<file path="src/rtl/ins_fetch_unit.sv">
// rtl/ins_fetch_unit.sv - program counter, instruction register and ROM fetch sequencing
// Captures opcode/operand/immediate bytes from a combinational-read ROM under controller strobes.
module ins_fetch_unit #(
    parameter int AW = 8,
    parameter int DW = 8
) (
    input  logic          clk,
    input  logic          rst,
    input  logic          PC_en,
    input  logic          pc_in,
    input  logic          im_int,
    input  logic [1:0]    fetch,
    input  logic          rom_ena,
    input  logic          rom_read,
    input  logic          ad_sel,
    input  logic [DW-1:0] rom_data,
    output logic [AW-1:0] rom_addr,
    output logic [3:0]    ins,
    output logic [DW-1:0] operand,
    output logic [DW-1:0] imm,
    output logic [AW-1:0] pc,
    output logic          halted
);

    typedef enum logic [1:0] {
        F_IDLE = 2'd0,
        F_OPC  = 2'd1,
        F_OPR  = 2'd2
    } fstate_t;

    fstate_t       r_state;
    fstate_t       w_state_nxt;
    logic [AW-1:0] r_pc;
    logic [3:0]    r_ins;
    logic [DW-1:0] r_operand;
    logic [DW-1:0] r_imm;
    logic          r_imm_pend;
    logic          r_halted;

    logic          w_rd_ok;
    logic          w_opc_cap;
    logic          w_opr_cap;
    logic          w_imm_cap;
    logic [3:0]    w_opcode;

    assign w_rd_ok  = rom_ena & rom_read;
    assign w_opcode = rom_data[DW-1:DW-4];

    // A jump on the same cycle suppresses the opcode fetch; halt blocks every capture.
    assign w_opc_cap = (fetch == 2'b01) & w_rd_ok & ~ad_sel & ~pc_in & ~r_halted;
    assign w_opr_cap = (fetch == 2'b10) & w_rd_ok & (r_state == F_OPC) & ~r_halted;
    assign w_imm_cap = w_rd_ok & r_imm_pend & ~im_int & ~w_opc_cap & ~r_halted;

    always_comb begin
        w_state_nxt = r_state;
        if (w_opc_cap) begin
            w_state_nxt = F_OPC;
        end else if (w_opr_cap) begin
            w_state_nxt = F_OPR;
        end
    end

    always_ff @(posedge clk) begin
        if (rst) begin
            r_state <= F_IDLE;
        end else begin
            r_state <= w_state_nxt;
        end
    end

    always_ff @(posedge clk) begin
        if (rst) begin
            r_pc <= '0;
        end else if (!r_halted) begin
            if (pc_in) begin
                r_pc <= rom_data[AW-1:0];
            end else if (PC_en) begin
                r_pc <= r_pc + 1'b1;
            end
        end
    end

    always_ff @(posedge clk) begin
        if (rst) begin
            r_ins     <= 4'b0000;
            r_operand <= '0;
            r_halted  <= 1'b0;
        end else begin
            if (w_opc_cap) begin
                r_ins <= w_opcode;
                if (w_opcode == 4'b1111) begin
                    r_halted <= 1'b1;
                end
            end
            if (w_opr_cap) begin
                r_operand <= rom_data;
            end
        end
    end

    // im_int re-arms the pending immediate even on an opcode-fetch cycle.
    always_ff @(posedge clk) begin
        if (rst) begin
            r_imm      <= '0;
            r_imm_pend <= 1'b0;
        end else begin
            if (im_int) begin
                r_imm_pend <= 1'b1;
            end else if (w_opc_cap) begin
                r_imm_pend <= 1'b0;
            end else if (w_imm_cap) begin
                r_imm      <= rom_data;
                r_imm_pend <= 1'b0;
            end
        end
    end

    assign rom_addr = ad_sel ? r_operand[AW-1:0] : r_pc;
    assign ins      = r_ins;
    assign operand  = r_operand;
    assign imm      = r_imm;
    assign pc       = r_pc;
    assign halted   = r_halted;

endmodule

</file>
<file path="config.mk">
export PLATFORM = ihp-sg13g2
export DESIGN_NAME = ins_fetch_unit
export DESIGN_NICKNAME = d
export VERILOG_FILES = /design/src/rtl/ins_fetch_unit.sv
export SDC_FILE = /design/constraint.sdc
export NUM_CORES = 1
export LEC_CHECK = 0
export ABC_AREA = 0
export BUFFER_PORTS_ARGS = -buffer_cell sg13g2_buf_2
export CAP_MARGIN = 20
export CORE_UTILIZATION = 52
export DETAILED_ROUTE_END_ITERATION = 10
export PLACE_DENSITY = 0.85
export SLEW_MARGIN = 20
export SYNTH_ARGS = -nofsm -noshare
export SYNTH_HDL_FRONTEND = slang
export SYNTH_SLANG_ARGS = --single-unit
</file>
<file path="constraint.sdc">
create_clock -name clk -period 1.4 [get_ports clk]
set_input_delay 0.21 -clock clk [delete_from_list [all_inputs] [get_ports clk]]
set_output_delay 0.21 -clock clk [all_outputs]
set_load 0.05 [all_outputs]
</file>
Word-level counts from Yosys, hierarchy flattened
Cells that the tools add are included.
Widths: inputs -> output; s select.
Cells by class
  add/sub/neg operators: 1
  eq/ne operators: 4
  mux-type cells: 8
  bitwise gates (word level): 17
  reductions and logical operators: 7
Operators by type and width (count)
  $mux 8: 3
  $and 1x1->1: 12
  $add 8x1->8 const B: 1
  $mux 1: 5
  $not 1->1: 5
  $eq 2x1->1 const B: 2
  $eq 4x4->1 const B: 1
  $reduce_and 2->1: 2
  $reduce_bool 2->1: 2
  $reduce_and 3->1: 1
  $reduce_bool 3->1: 1
  $eq 2x2->1 const B: 1
  $reduce_or 2->1: 1
Storage, ports and cells
  bits in registers: 32
  bits of input ports: 18
  output and inout port bits: 37
  word-level logic and storage cells: 45

Depth between registers and ports, before layout
Gate-level depths: netlist of the first run.
  depth in word-level cells: 11
  depth in mapped cells: 6

Least setup slack after synthesis of the first run
No wires, ideal clock.
  path type: register -> register
  from: register r_halted, in the netlist halted
  to: register r_imm[0], in the netlist imm[0]
  setup time: 0.122 ns
  arrival: 1.133 ns
  slack: 0.145 ns
  stages on the path, launching flop included: 4
  cells stage by stage: dfrbpq_1 -> nand3b_1 -> nor4_2 -> mux2_1
Between the ends
  word-level cells in the longest chain between the ends: 6
Ends and longest elaborated chain
  start: declaration: line 38  | logic r_halted;
  start signal: assignment: line 87  | r_halted <= 1'b0;
  start signal: assignment: line 92  | r_halted <= 1'b1;
  $not 1->1 (no source line) *
  $and 1x1->1: line 50  | assign w_opc_cap = (fetch == 2'b01) & w_rd_ok & ~ad_sel & ~pc_in & ~r_halted;
  $not 1->1 (no source line)
  $and 1x1->1 (2 in series): line 52  | assign w_imm_cap = w_rd_ok & r_imm_pend & ~im_int & ~w_opc_cap & ~r_halted;
  $reduce_and 3->1 (no source line) *
  end signal: assignment: line 112  | r_imm <= rom_data;
  end: declaration: line 36  | logic [DW-1:0] r_imm;
Every way passes the cells marked *; elsewhere a longest branch is shown, timed or not.
A chain may end at the register's enable or synchronous reset.

Worst setup path in the final report of the first run
  from: register r_halted, in the netlist halted
  to: register r_ins[0], in the netlist ins[0]
Between the ends
  word-level cells in the longest chain between the ends: 2
Ends and longest elaborated chain
  $not 1->1 (no source line)
  $and 1x1->1: line 50
  end signal: assignment: line 90  | r_ins <= w_opcode;
  end: declaration: line 34  | logic [3:0] r_ins;
No other way between the ends.

==> results of run 1 <==
[power by group through the flow]
stage	Combinational, uW	Sequential (uW)	Clock, uW
global route	211	1280	488
global placement	189	1290	0
finish	194	1280	440
detailed placement	192	1290	0
CTS	193	1280	447
floorplan	94.2	1320	0
[sequential cells by signal, indices dropped and copies added, names as in the netlist]
register / cells
imm: 8
operand: 8
pc: 8
ins: 4
r_state: 2
halted: 1
r_imm_pend: 1
[placed cells by master, fill, tap and decap left out, types with 9 or more instances in the layout]
cell type / n
nand2_1: 18
nor2b_1: 16
buf_1: 17
buf_4: 9
tiehi: 32
nand2b_1: 16
buf_2: 54
mux2_1: 14
inv_1: 9
nor2_1: 10
a21oi_1: 24
o21ai_1: 13
dfrbpq_1: 32
[final timing paths]
kind                end  slack (ns)  depth (start not counted)       start
max              ins[0]        0.21                          6      halted
min               pc[3]        0.16                          2         rst
max reg2reg      ins[0]        0.21                          6      halted
min reg2reg  r_imm_pend        0.31                          2  r_imm_pend
[cells in the mapped netlist, types with 2 or more instances]
master,count,area share [%]
nor2b_1,16,4.6
nor3_1,3,0.87
a22oi_1,3,1.0
mux2_1,14,8.1
nor2_1,10,2.3
dfrbpq_1,32,50
buf_2,2,0.58
o21ai_1,13,3.8
buf_1,8,1.9
a21oi_1,24,7.0
and4_1,3,1.4
or2_1,2,0.58
nand2b_1,16,4.6
a221oi_1,3,1.4
nor4_2,2,1.4
inv_1,9,1.6
nand2_1,18,4.2
and2_1,3,0.87
nand4_1,2,0.70
[critical path: stages (launching register included)]
cell	delay, ns
dfrbpq_1	0.18
nand3b_1	0.23
nor4_1	0.17
buf_1	0.14
buf_1	0.16
nand2b_1	0.11
a21oi_1	0.07
[per-layer routing]
metal	track usage, %	vias up	routed length, um
Metal1	-	848	-
Metal2	19.1	671	3320
Metal3	11.0	29	2820
Metal4	0	0	170
Metal5	0	-	0
[cells by family (layout without fill, tap and decap cells)]
group           count (synthesis)  in the layout  share of synthesized area [%]
other cells                     1             32                          0.232
buf+inv                        20             89                           4.76
mux                            14             14                           8.13
simple gates                   79             79                           23.2
flops                          32             32                           50.1
compound gates                 44             44                           13.6
[final cells by class]
cell class	instances	share of cell area [%]
Clock buffer	9	3.27
Inverter	9	1.23
Multi-Input combinational cell	137	35.1
Sequential cell	32	39.2
Tie cell	32	5.81
Timing Repair Buffer	71	15.3
[stage by stage]
| step | area (um^2) | power (uW) | hold slack, ns |
|---|---|---|---|
| after floorplan | 3350 | 1410 | 0.282 |
| after global placement | 3860 | 1480 | 0.293 |
| after detailed placement | 3860 | 1480 | 0.303 |
| after CTS | 4000 | 1920 | 0.155 |
| after global routing | 4000 | 1980 | 0.152 |
| final | 4000 | 1910 | 0.156 |
==> summary.txt, run 1 <==
Floorplan
  – Initial core utilization: 53.8%
  – Die footprint: 12,700 um^2
  – DIE HEIGHT: 113 um
  – Tap cells: 0
  – IO Count: 55
  – Die Span X: 113 um
  – Row cnt: 20
  – CORE AREA: 5810 um^2

Finish
  – Proportion of layout cells with a drive suffix above 1: between 20% and 30%
  – FILL cells: 304
  – Multi-input logic area: 1400 um^2
  – Antenna diodes: 0
  – Register area: approximately 1600 um^2
  – Core Util, Final: a little under 70%
  – Post-Layout Cell Count: 290
  – Syn-to-layout area delta: 27.8%
  – Final nets: 310

Routing
  – Drt total wl: 6310 um
  – ANT nets after route: 0
  – Vias: 1,548
  – Initial drt markers: 87
  – Routed len/inst: 21.8 um
  – DRC viols: 0
  – Vias per cell: 5.34
  – Drt pass-1 iters: 4

Timing
  – Worst-margin pin slew: 0.231 ns
  – Max Freq: 842 MHz
  – Fin crit share: 84.8%
  – Clk_skew: a little under 0.004 ns
  – Fin crit period: 1.19 ns
  – Hold Fails Final Rpt: 0
  – Final setup vio count: 0
  – Slew Limit Fails: 0
  – Final TNS setup: 0 ns
  – Setup ws final: 0.212 ns
  – Slew HR: just over 90%
  – RSZ-0062 raised after global routing: false
  – Max-fanout violation count: 0

Clock tree
  – CTS H-tree lvls: 3
  – CTS Buffer Depth: 2
  – Post-CTS Setup Bufs: 0
  – Worst-path clk slew: 0.04 ns
  – Clk root buf: buf_4
  – Num Clock Sinks: 32
  – Total CTS buffers: 9
  – # resized after CTS: 0
  – # hold bufs at CTS: 0
  – Worst-Skew Late Latency: 0.22 ns
  – CTS tree: built

Yosys
  – Sequential element share of the synthesized area: 50.1%
  – Synthesized area per cell: ~16 um^2
  – Distinct cells, synth: 26
  – Synth Cell Area: ~3100 um^2
  – Predominant post-synthesis flop cell: dfrbpq_1
  – Synthesized netlist cell count: 190
  – Post-synthesis register bit count: 32
  – Yosys warns: 1

Outcome
  – Status: finished clean

Global route
  – GRT overflow: 0
  – Initial antenna violation count: 0
  – Global Route Usage Sum: 7.28%
  – Largest net degree at the start of global routing: 9
  – First-pass GRT wire length: approximately 10,000 um
  – Vias in the first global route: 1,600

Pwr
  – Sequential power share: around 67%
  – Net Sw Power: 347 uW
  – Part of the power in the clock network: 23.0%
  – Worst VDD drop: 3.94 mV
  – Leak: 0.131 uW
  – Sw frac: between 10% and 20%
  – Comb power frac: between 10% and 20%
  – Internal: 1560 uW
  – PD cells: 478 nW/um^2

Critical path
  – Worst path required time: 1.50 ns
  – Kind of critical path: reg -> reg
  – Crit path capture type: register
  – Worst setup SP type: register
  – Arrival time worst endpoint: 1.28 ns
  – Worst-path maximum fanout: 8

Place
  – DP Wirelength: 5020 um
  – Placement Setup Slack: 0.168 ns
  – IO buf count: 54
  – Placer Congestion: 0.506
  – DP Cell Count: 281

Worst hold path
  – Worst Hold Class: in -> reg

Job
  – Max cap viols: 0
Note: power is estimated with default switching activity, not from simulation.
==> run 2, diff against run 1 <==
- clock period: 1.4 -> 1.1 ns (I/O delays scaled with it)
==> run 2 against run 1 <==
Effect of this change:
- clock power increased by 50%
- wire length increased by 4.2%
- global-route usage increased by 0.37 points
- critical path depth decreased by 1
- register-to-register slack got worse by 0.16 ns
- setup slack got worse by 0.16 ns
- fmax increased by 14%
- utilization increased by 3.3 points
- largest power group unchanged
==> summary.txt, run 2 (same netlist as run 1, synthesis figures left out) <==
Critical path
  – Worst-path maximum fanout: 8 (unchanged)
  – Max stage delay on crit path: 0.19 ns (-0.04 ns)
  – Top Family by Delay on Critical Path: simple AND/OR/NAND/NOR gates
  – Arrival time worst endpoint: 1.15 ns (-0.13 ns)
  – Worst setup SP type: register
  – Worst path cell trace: nand3b_1, buf_2, nor4_2, buf_8, mux2_1
  – Kind of critical path: reg -> reg
  – Crit path capture type: register
  – Max stage delay cell, worst path: dfrbpq_2
  – Buf+Inv Stages, Crit Path: 2 (unchanged)
  – Worst path required time: 1.20 ns (-0.30 ns)

Floorplan
  – Tap cells: 0 (unchanged)
  – IO Count: 55 (unchanged)
  – DIE HEIGHT: 113 um (unchanged)
  – Die footprint: 12,700 um^2 (unchanged)
  – Initial core utilization: 53.8% (unchanged)
  – CORE AREA: 5810 um^2 (unchanged)
  – Row cnt: 20 (unchanged)
  – Die Span X: 113 um (unchanged)

Global route
  – Global Route Usage Sum: 7.65% (+0.37 points)
  – Largest net degree at the start of global routing: 9 (unchanged)
  – First-pass GRT wire length: 10,400 um (+3.8%)
  – Vias in the first global route: 1,633 (+2.1%)
  – GRT overflow: 0 (unchanged)
  – Initial antenna violation count: 0 (unchanged)

Timing
  – Worst-margin pin slew: 0.270 ns (+0.0398 ns)
  – Max Freq: 958 MHz (+14%)
  – Clk_skew: 0.00453 ns (+0.000655 ns)
  – Final setup vio count: 0 (unchanged)
  – Hold Fails Final Rpt: 0 (unchanged)
  – Hold WS: 0.121 ns (-0.0344 ns)
  – Fin crit share: 94.9% (+10 points)
  – Setup ws final: 0.0565 ns (-0.156 ns)
  – Slew Limit Fails: 0 (unchanged)
  – Max-fanout violation count: 0 (unchanged)
  – RSZ-0062 raised after global routing: false
  – Fin crit period: 1.04 ns (-0.144 ns)
  – Slew HR: 89.2% (-1.6 points)

Place
  – Placement Setup Slack: 0.0196 ns (-0.148 ns)
  – IO buf count: 54 (unchanged)
  – DP Wirelength: 5290 um (+5.3%)
  – Placer Congestion: 0.523 (+3.4%)

Pwr
  – PD cells: 608 nW/um^2 (+27%)
  – Worst VDD drop: 4.11 mV (+4.2%)
  – Leak: 0.127 uW (-3.2%)
  – Power, Total: 2550 uW (+33%)

Finish
  – Most common cell after layout, fill and taps aside: buf_2
  – Most frequent cells in the layout: buf_2, tiehi, dfrbpq_1
  – Antenna diodes: 0 (unchanged)
  – Proportion of layout cells with a drive suffix above 1: 28.9% (+6.2 points)
  – Syn-to-layout area delta: 33.9%
  – Final nets: 317 (+2.3%)
  – FILL cells: 264 (-13%)

Routing
  – Routed len/inst: 21.6 um (-0.63%)
  – Vias: 1,602 (+3.5%)
  – DRC viols: 0 (unchanged)
  – ANT nets after route: 0 (unchanged)
  – Drt total wl: 6570 um (+4.2%)
  – Drt pass-1 iters: 4 (unchanged)
  – Vias per cell: 5.27 (-1.3%)
  – Initial drt markers: 77 (-11%)

Clock tree
  – CTS Buffer Depth: 2 (unchanged)
  – Num Clock Sinks: 32 (unchanged)
  – Worst-Skew Late Latency: 0.22 ns (about the same)
  – Total CTS buffers: 9 (unchanged)
  – Clk root buf: buf_4
  – Worst-path clk slew: 0.04 ns (about the same)
  – # hold bufs at CTS: 0 (unchanged)
  – CTS H-tree lvls: 3 (unchanged)
  – CTS tree: built

Outcome
  – Status: finished clean

Job
  – Max cap viols: 0 (unchanged)

Worst hold path
  – Worst Hold Class: in -> reg
-- run 2: cell types whose count changed in the layout (fill, tap and decap cells not counted), sizes merged --
cell	change
buf	+14
-- run 2: layer usage --
metal | track usage, % | up-vias | wire length, um
Metal5 | 0 | - | 6
Metal4 | 0 | 2 | 220
Metal3 | 11.4 | 37 | 2760
Metal2 | 20.3 | 697 | 3590
Metal1 | - | 866 | -
-- run 2: final timing paths --
path,start,to,slack [ns],cells past startpoint
max,halted,imm[6],0.06,5
max reg2reg,halted,imm[6],0.06,5
min,rst,operand[2],0.12,2
min reg2reg,ins[3],ins[3],0.31,2
-- run 2: worst register-to-register path, stage delays in order, from the launching register on --
cell	delay, ns
dfrbpq_2	0.19
nand3b_1	0.18
buf_2	0.13
nor4_2	0.15
buf_8	0.13
mux2_1	0.16
-- run 2: timing repair --
item                       4_1_cts  5_1_grt
setup buffers                    0        4
gates resized for setup          0        4
setup endpoints to repair        0       11
-- run 2: metrics by stage --
stage               utilization, %  TNS, ns  cells  area, um^2
floorplan                        -   -0.825    221        3390
global placement              68.3        0    284        3960
detailed placement            68.3        0    284        3960
CTS                           71.4        0    300        4150
global route                  72.1        0    304        4190
finish                        72.1        0    304        4190
-- run 2: layout make-up --
type	count	area (um^2)	area share (%)
tie	32	232	5.55
inverter	9	49.0	1.17
multi-input combinational	137	1430	34.2
sequential	32	1580	37.7
clock buffer	16	181	4.33
timing repair buffer	78	715	17.1
-- run 2: report_power, final --
group	total (uW)	switching [uW]	internal, uW
sequential	1630	18.1	1610
clock	661	291	370
combinational	258	166	92.1
total	2550	475	2070
==> run 3, diff against run 2 <==
- CORE_UTILIZATION: 52 -> 49
- CTS_CLUSTER_SIZE: unset -> 7
- PLACE_DENSITY: 0.85 -> 0.8
==> run 3 against run 2 <==
Effect of this change:
- sequential cell count stayed put
- register-to-register slack barely moved
- final area up 1.3%
- setup slack lost 0.0092 ns
- highest routed layer is now Metal4
- die area up 4.2%
- clock skew rose by 0.00072 ns
- critical path type unchanged
- critical endpoint is now operand[1]
- hold slack about the same
- clock power decreased by 2%
==> summary.txt, run 3 (same netlist as run 1, synthesis figures left out) <==
Pwr
  – PD cells: 598 nW/um^2 (-1.8%)
  – Leak: 0.131 uW (+2.9%)
  – Worst VDD drop: 14.7 mV (+260%)
  – Power, Total: 2530 uW (-0.43%)

Routing
  – Vias per cell: 5.03 (-4.5%)
  – Vias: 1,535 (-4.2%)
  – DRC viols: 0 (unchanged)
  – ANT nets after route: 0 (unchanged)
  – Routed len/inst: 21.7 um (+0.26%)
  – Drt total wl: 6610 um (+0.59%)
  – Drt pass-1 iters: 4 (unchanged)
  – Initial drt markers: 82 (+6.5%)

Floorplan
  – IO Count: 55 (unchanged)
  – Tap cells: 0 (unchanged)
  – Initial core utilization: 52.2% (-1.6 points)
  – Row cnt: 20 (unchanged)
  – CORE AREA: 5990 um^2 (+3.1%)
  – Die footprint: 13,200 um^2 (+4.2%)
  – Die Span X: 115 um (+2.1%)
  – DIE HEIGHT: 115 um (+2.1%)

Clock tree
  – # hold bufs at CTS: 0 (unchanged)
  – Num Clock Sinks: 32 (unchanged)
  – Clk root buf: buf_4
  – CTS Buffer Depth: 2 (unchanged)
  – CTS H-tree lvls: 3 (unchanged)
  – Worst-Skew Late Latency: 0.22 ns (about the same)
  – CTS tree: built
  – Total CTS buffers: 9 (unchanged)
  – Worst-path clk slew: 0.04 ns (about the same)

Critical path
  – Buf+Inv Stages, Crit Path: 3 (+1)
  – Max stage delay cell, worst path: dfrbpq_2
  – Crit path capture type: register
  – Kind of critical path: reg -> reg
  – Worst R2R Path Depth: 7 (+2)
  – Max stage delay on crit path: 0.19 ns (about the same)
  – Reg2reg start: halted
  – Worst path cell trace: nand3b_1, buf_1, nor4_2, buf_2, buf_8, nand2_1, a21oi_1
  – Worst-path maximum fanout: 8 (unchanged)
  – Worst setup SP type: register
  – Crit path depth: 7 (+2)
  – Top Family by Delay on Critical Path: buffers and inverters
  – Setup crit start: halted
  – Worst path required time: 1.19 ns (about the same)
  – Arrival time worst endpoint: 1.15 ns (about the same)

Place
  – DP Wirelength: 5160 um (-2.4%)
  – Placer Congestion: 0.523 (unchanged)
  – IO buf count: 54 (unchanged)
  – Post-DP Area: 4020 um^2 (+1.3%)

Global route
  – Initial antenna violation count: 0 (unchanged)
  – Vias in the first global route: 1,612 (-1.3%)
  – GRT overflow: 0 (unchanged)
  – Global Route Usage Sum: 7.21% (-0.44 points)
  – First-pass GRT wire length: 10,200 um (-2.1%)
  – Largest net degree at the start of global routing: 9 (unchanged)

Worst hold path
  – Worst Hold Launch: im_int
  – Worst hold stages: 3 (+1)
  – Worst Hold Class: in -> reg

Timing
  – Max-fanout violation count: 0 (unchanged)
  – Final TNS setup: 0 ns (unchanged)
  – Final setup vio count: 0 (unchanged)
  – Hold Fails Final Rpt: 0 (unchanged)
  – Slew HR: 88.6% (-0.61 points)
  – Worst-margin pin slew: 0.286 ns (+0.0154 ns)
  – Slew Limit Fails: 0 (unchanged)
  – Fin crit share: 95.7% (+0.83 points)
  – Fin crit period: 1.05 ns (+0.00918 ns)
  – RSZ-0062 raised after global routing: true
  – Clk_skew: 0.00525 ns (+0.000723 ns)
  – Max Freq: 950 MHz (-0.87%)

Finish
  – Final Cell Area: 4240 um^2 (+1.3%)
  – Multi-input logic area: 1450 um^2 (+1.1%)
  – Syn-to-layout area delta: 35.7%
  – Register area: 1580 um^2 (unchanged)
  – Most common cell after layout, fill and taps aside: buf_2
  – Most frequent cells in the layout: buf_2, tiehi, dfrbpq_1
  – FILL cells: 310 (+17%)
  – Antenna diodes: 0 (unchanged)
  – Proportion of layout cells with a drive suffix above 1: 29.2% (+0.23 points)
  – Final nets: 319 (+0.63%)

Job
  – Max cap viols: 0 (unchanged)

Outcome
  – Status: finished clean
run 3: cell types whose count changed in the layout (fill, tap and decap cells not counted), sizes merged:
cell,change
buf,+1
run 3: report_power, final:
part	internal [uW]	switching [uW]	total, uW
sequential	1610	18.2	1630
clock	360	290	650
combinational	91.6	166	258
run 3: layout make-up:
class	count	share of cell area (%)
clock buffers	15	4.11
multi-input cells	137	34.1
flip-flops and latches	32	37.2
inverters	9	1.15
tie cells	32	5.47
repair buffers	80	18.0
run 3: worst paths after layout:
path | endpoint | slack (ns)
max reg2reg | operand[1] | 0.05
min reg2reg | ins[2] | 0.31
max | operand[1] | 0.05
min | r_imm_pend | 0.12
run 3: through the flow:
step / worst slack, ns / instances / utilization [%] / hold slack [ns]
2_1_floorplan: -0.0946 / 221 / - / 0.260
3_3_place_gp: 0.0596 / 286 / 67.1 / 0.291
3_5_place_dp: 0.0193 / 286 / 67.1 / 0.297
4_1_cts: 0.0213 / 301 / 70.0 / 0.121
5_1_grt: -0.0114 / 305 / 70.8 / 0.118
6_report: 0.0473 / 305 / 70.8 / 0.122
run 3: per-layer routing:
| metal | routed length [um] | GRT usage (%) |
|---|---|---|
| Metal2 | 3620 | 18.3 |
| Metal3 | 2910 | 11.1 |
| Metal4 | 83 | 0.257 |
| Metal5 | 0 | 0 |
run 3: tightest hold or removal path, stage by stage:
cell and delay [ns]:
buf_2 0.07, a21oi_1 0.04, nor2_1 0.03
run 3: what timing repair did:
| action | in CTS | in global routing |
|---|---|---|
| setup buffers | 0 | 4 |
| setup endpoints to repair | 0 | 13 |
| resized for setup | 0 | 4 |
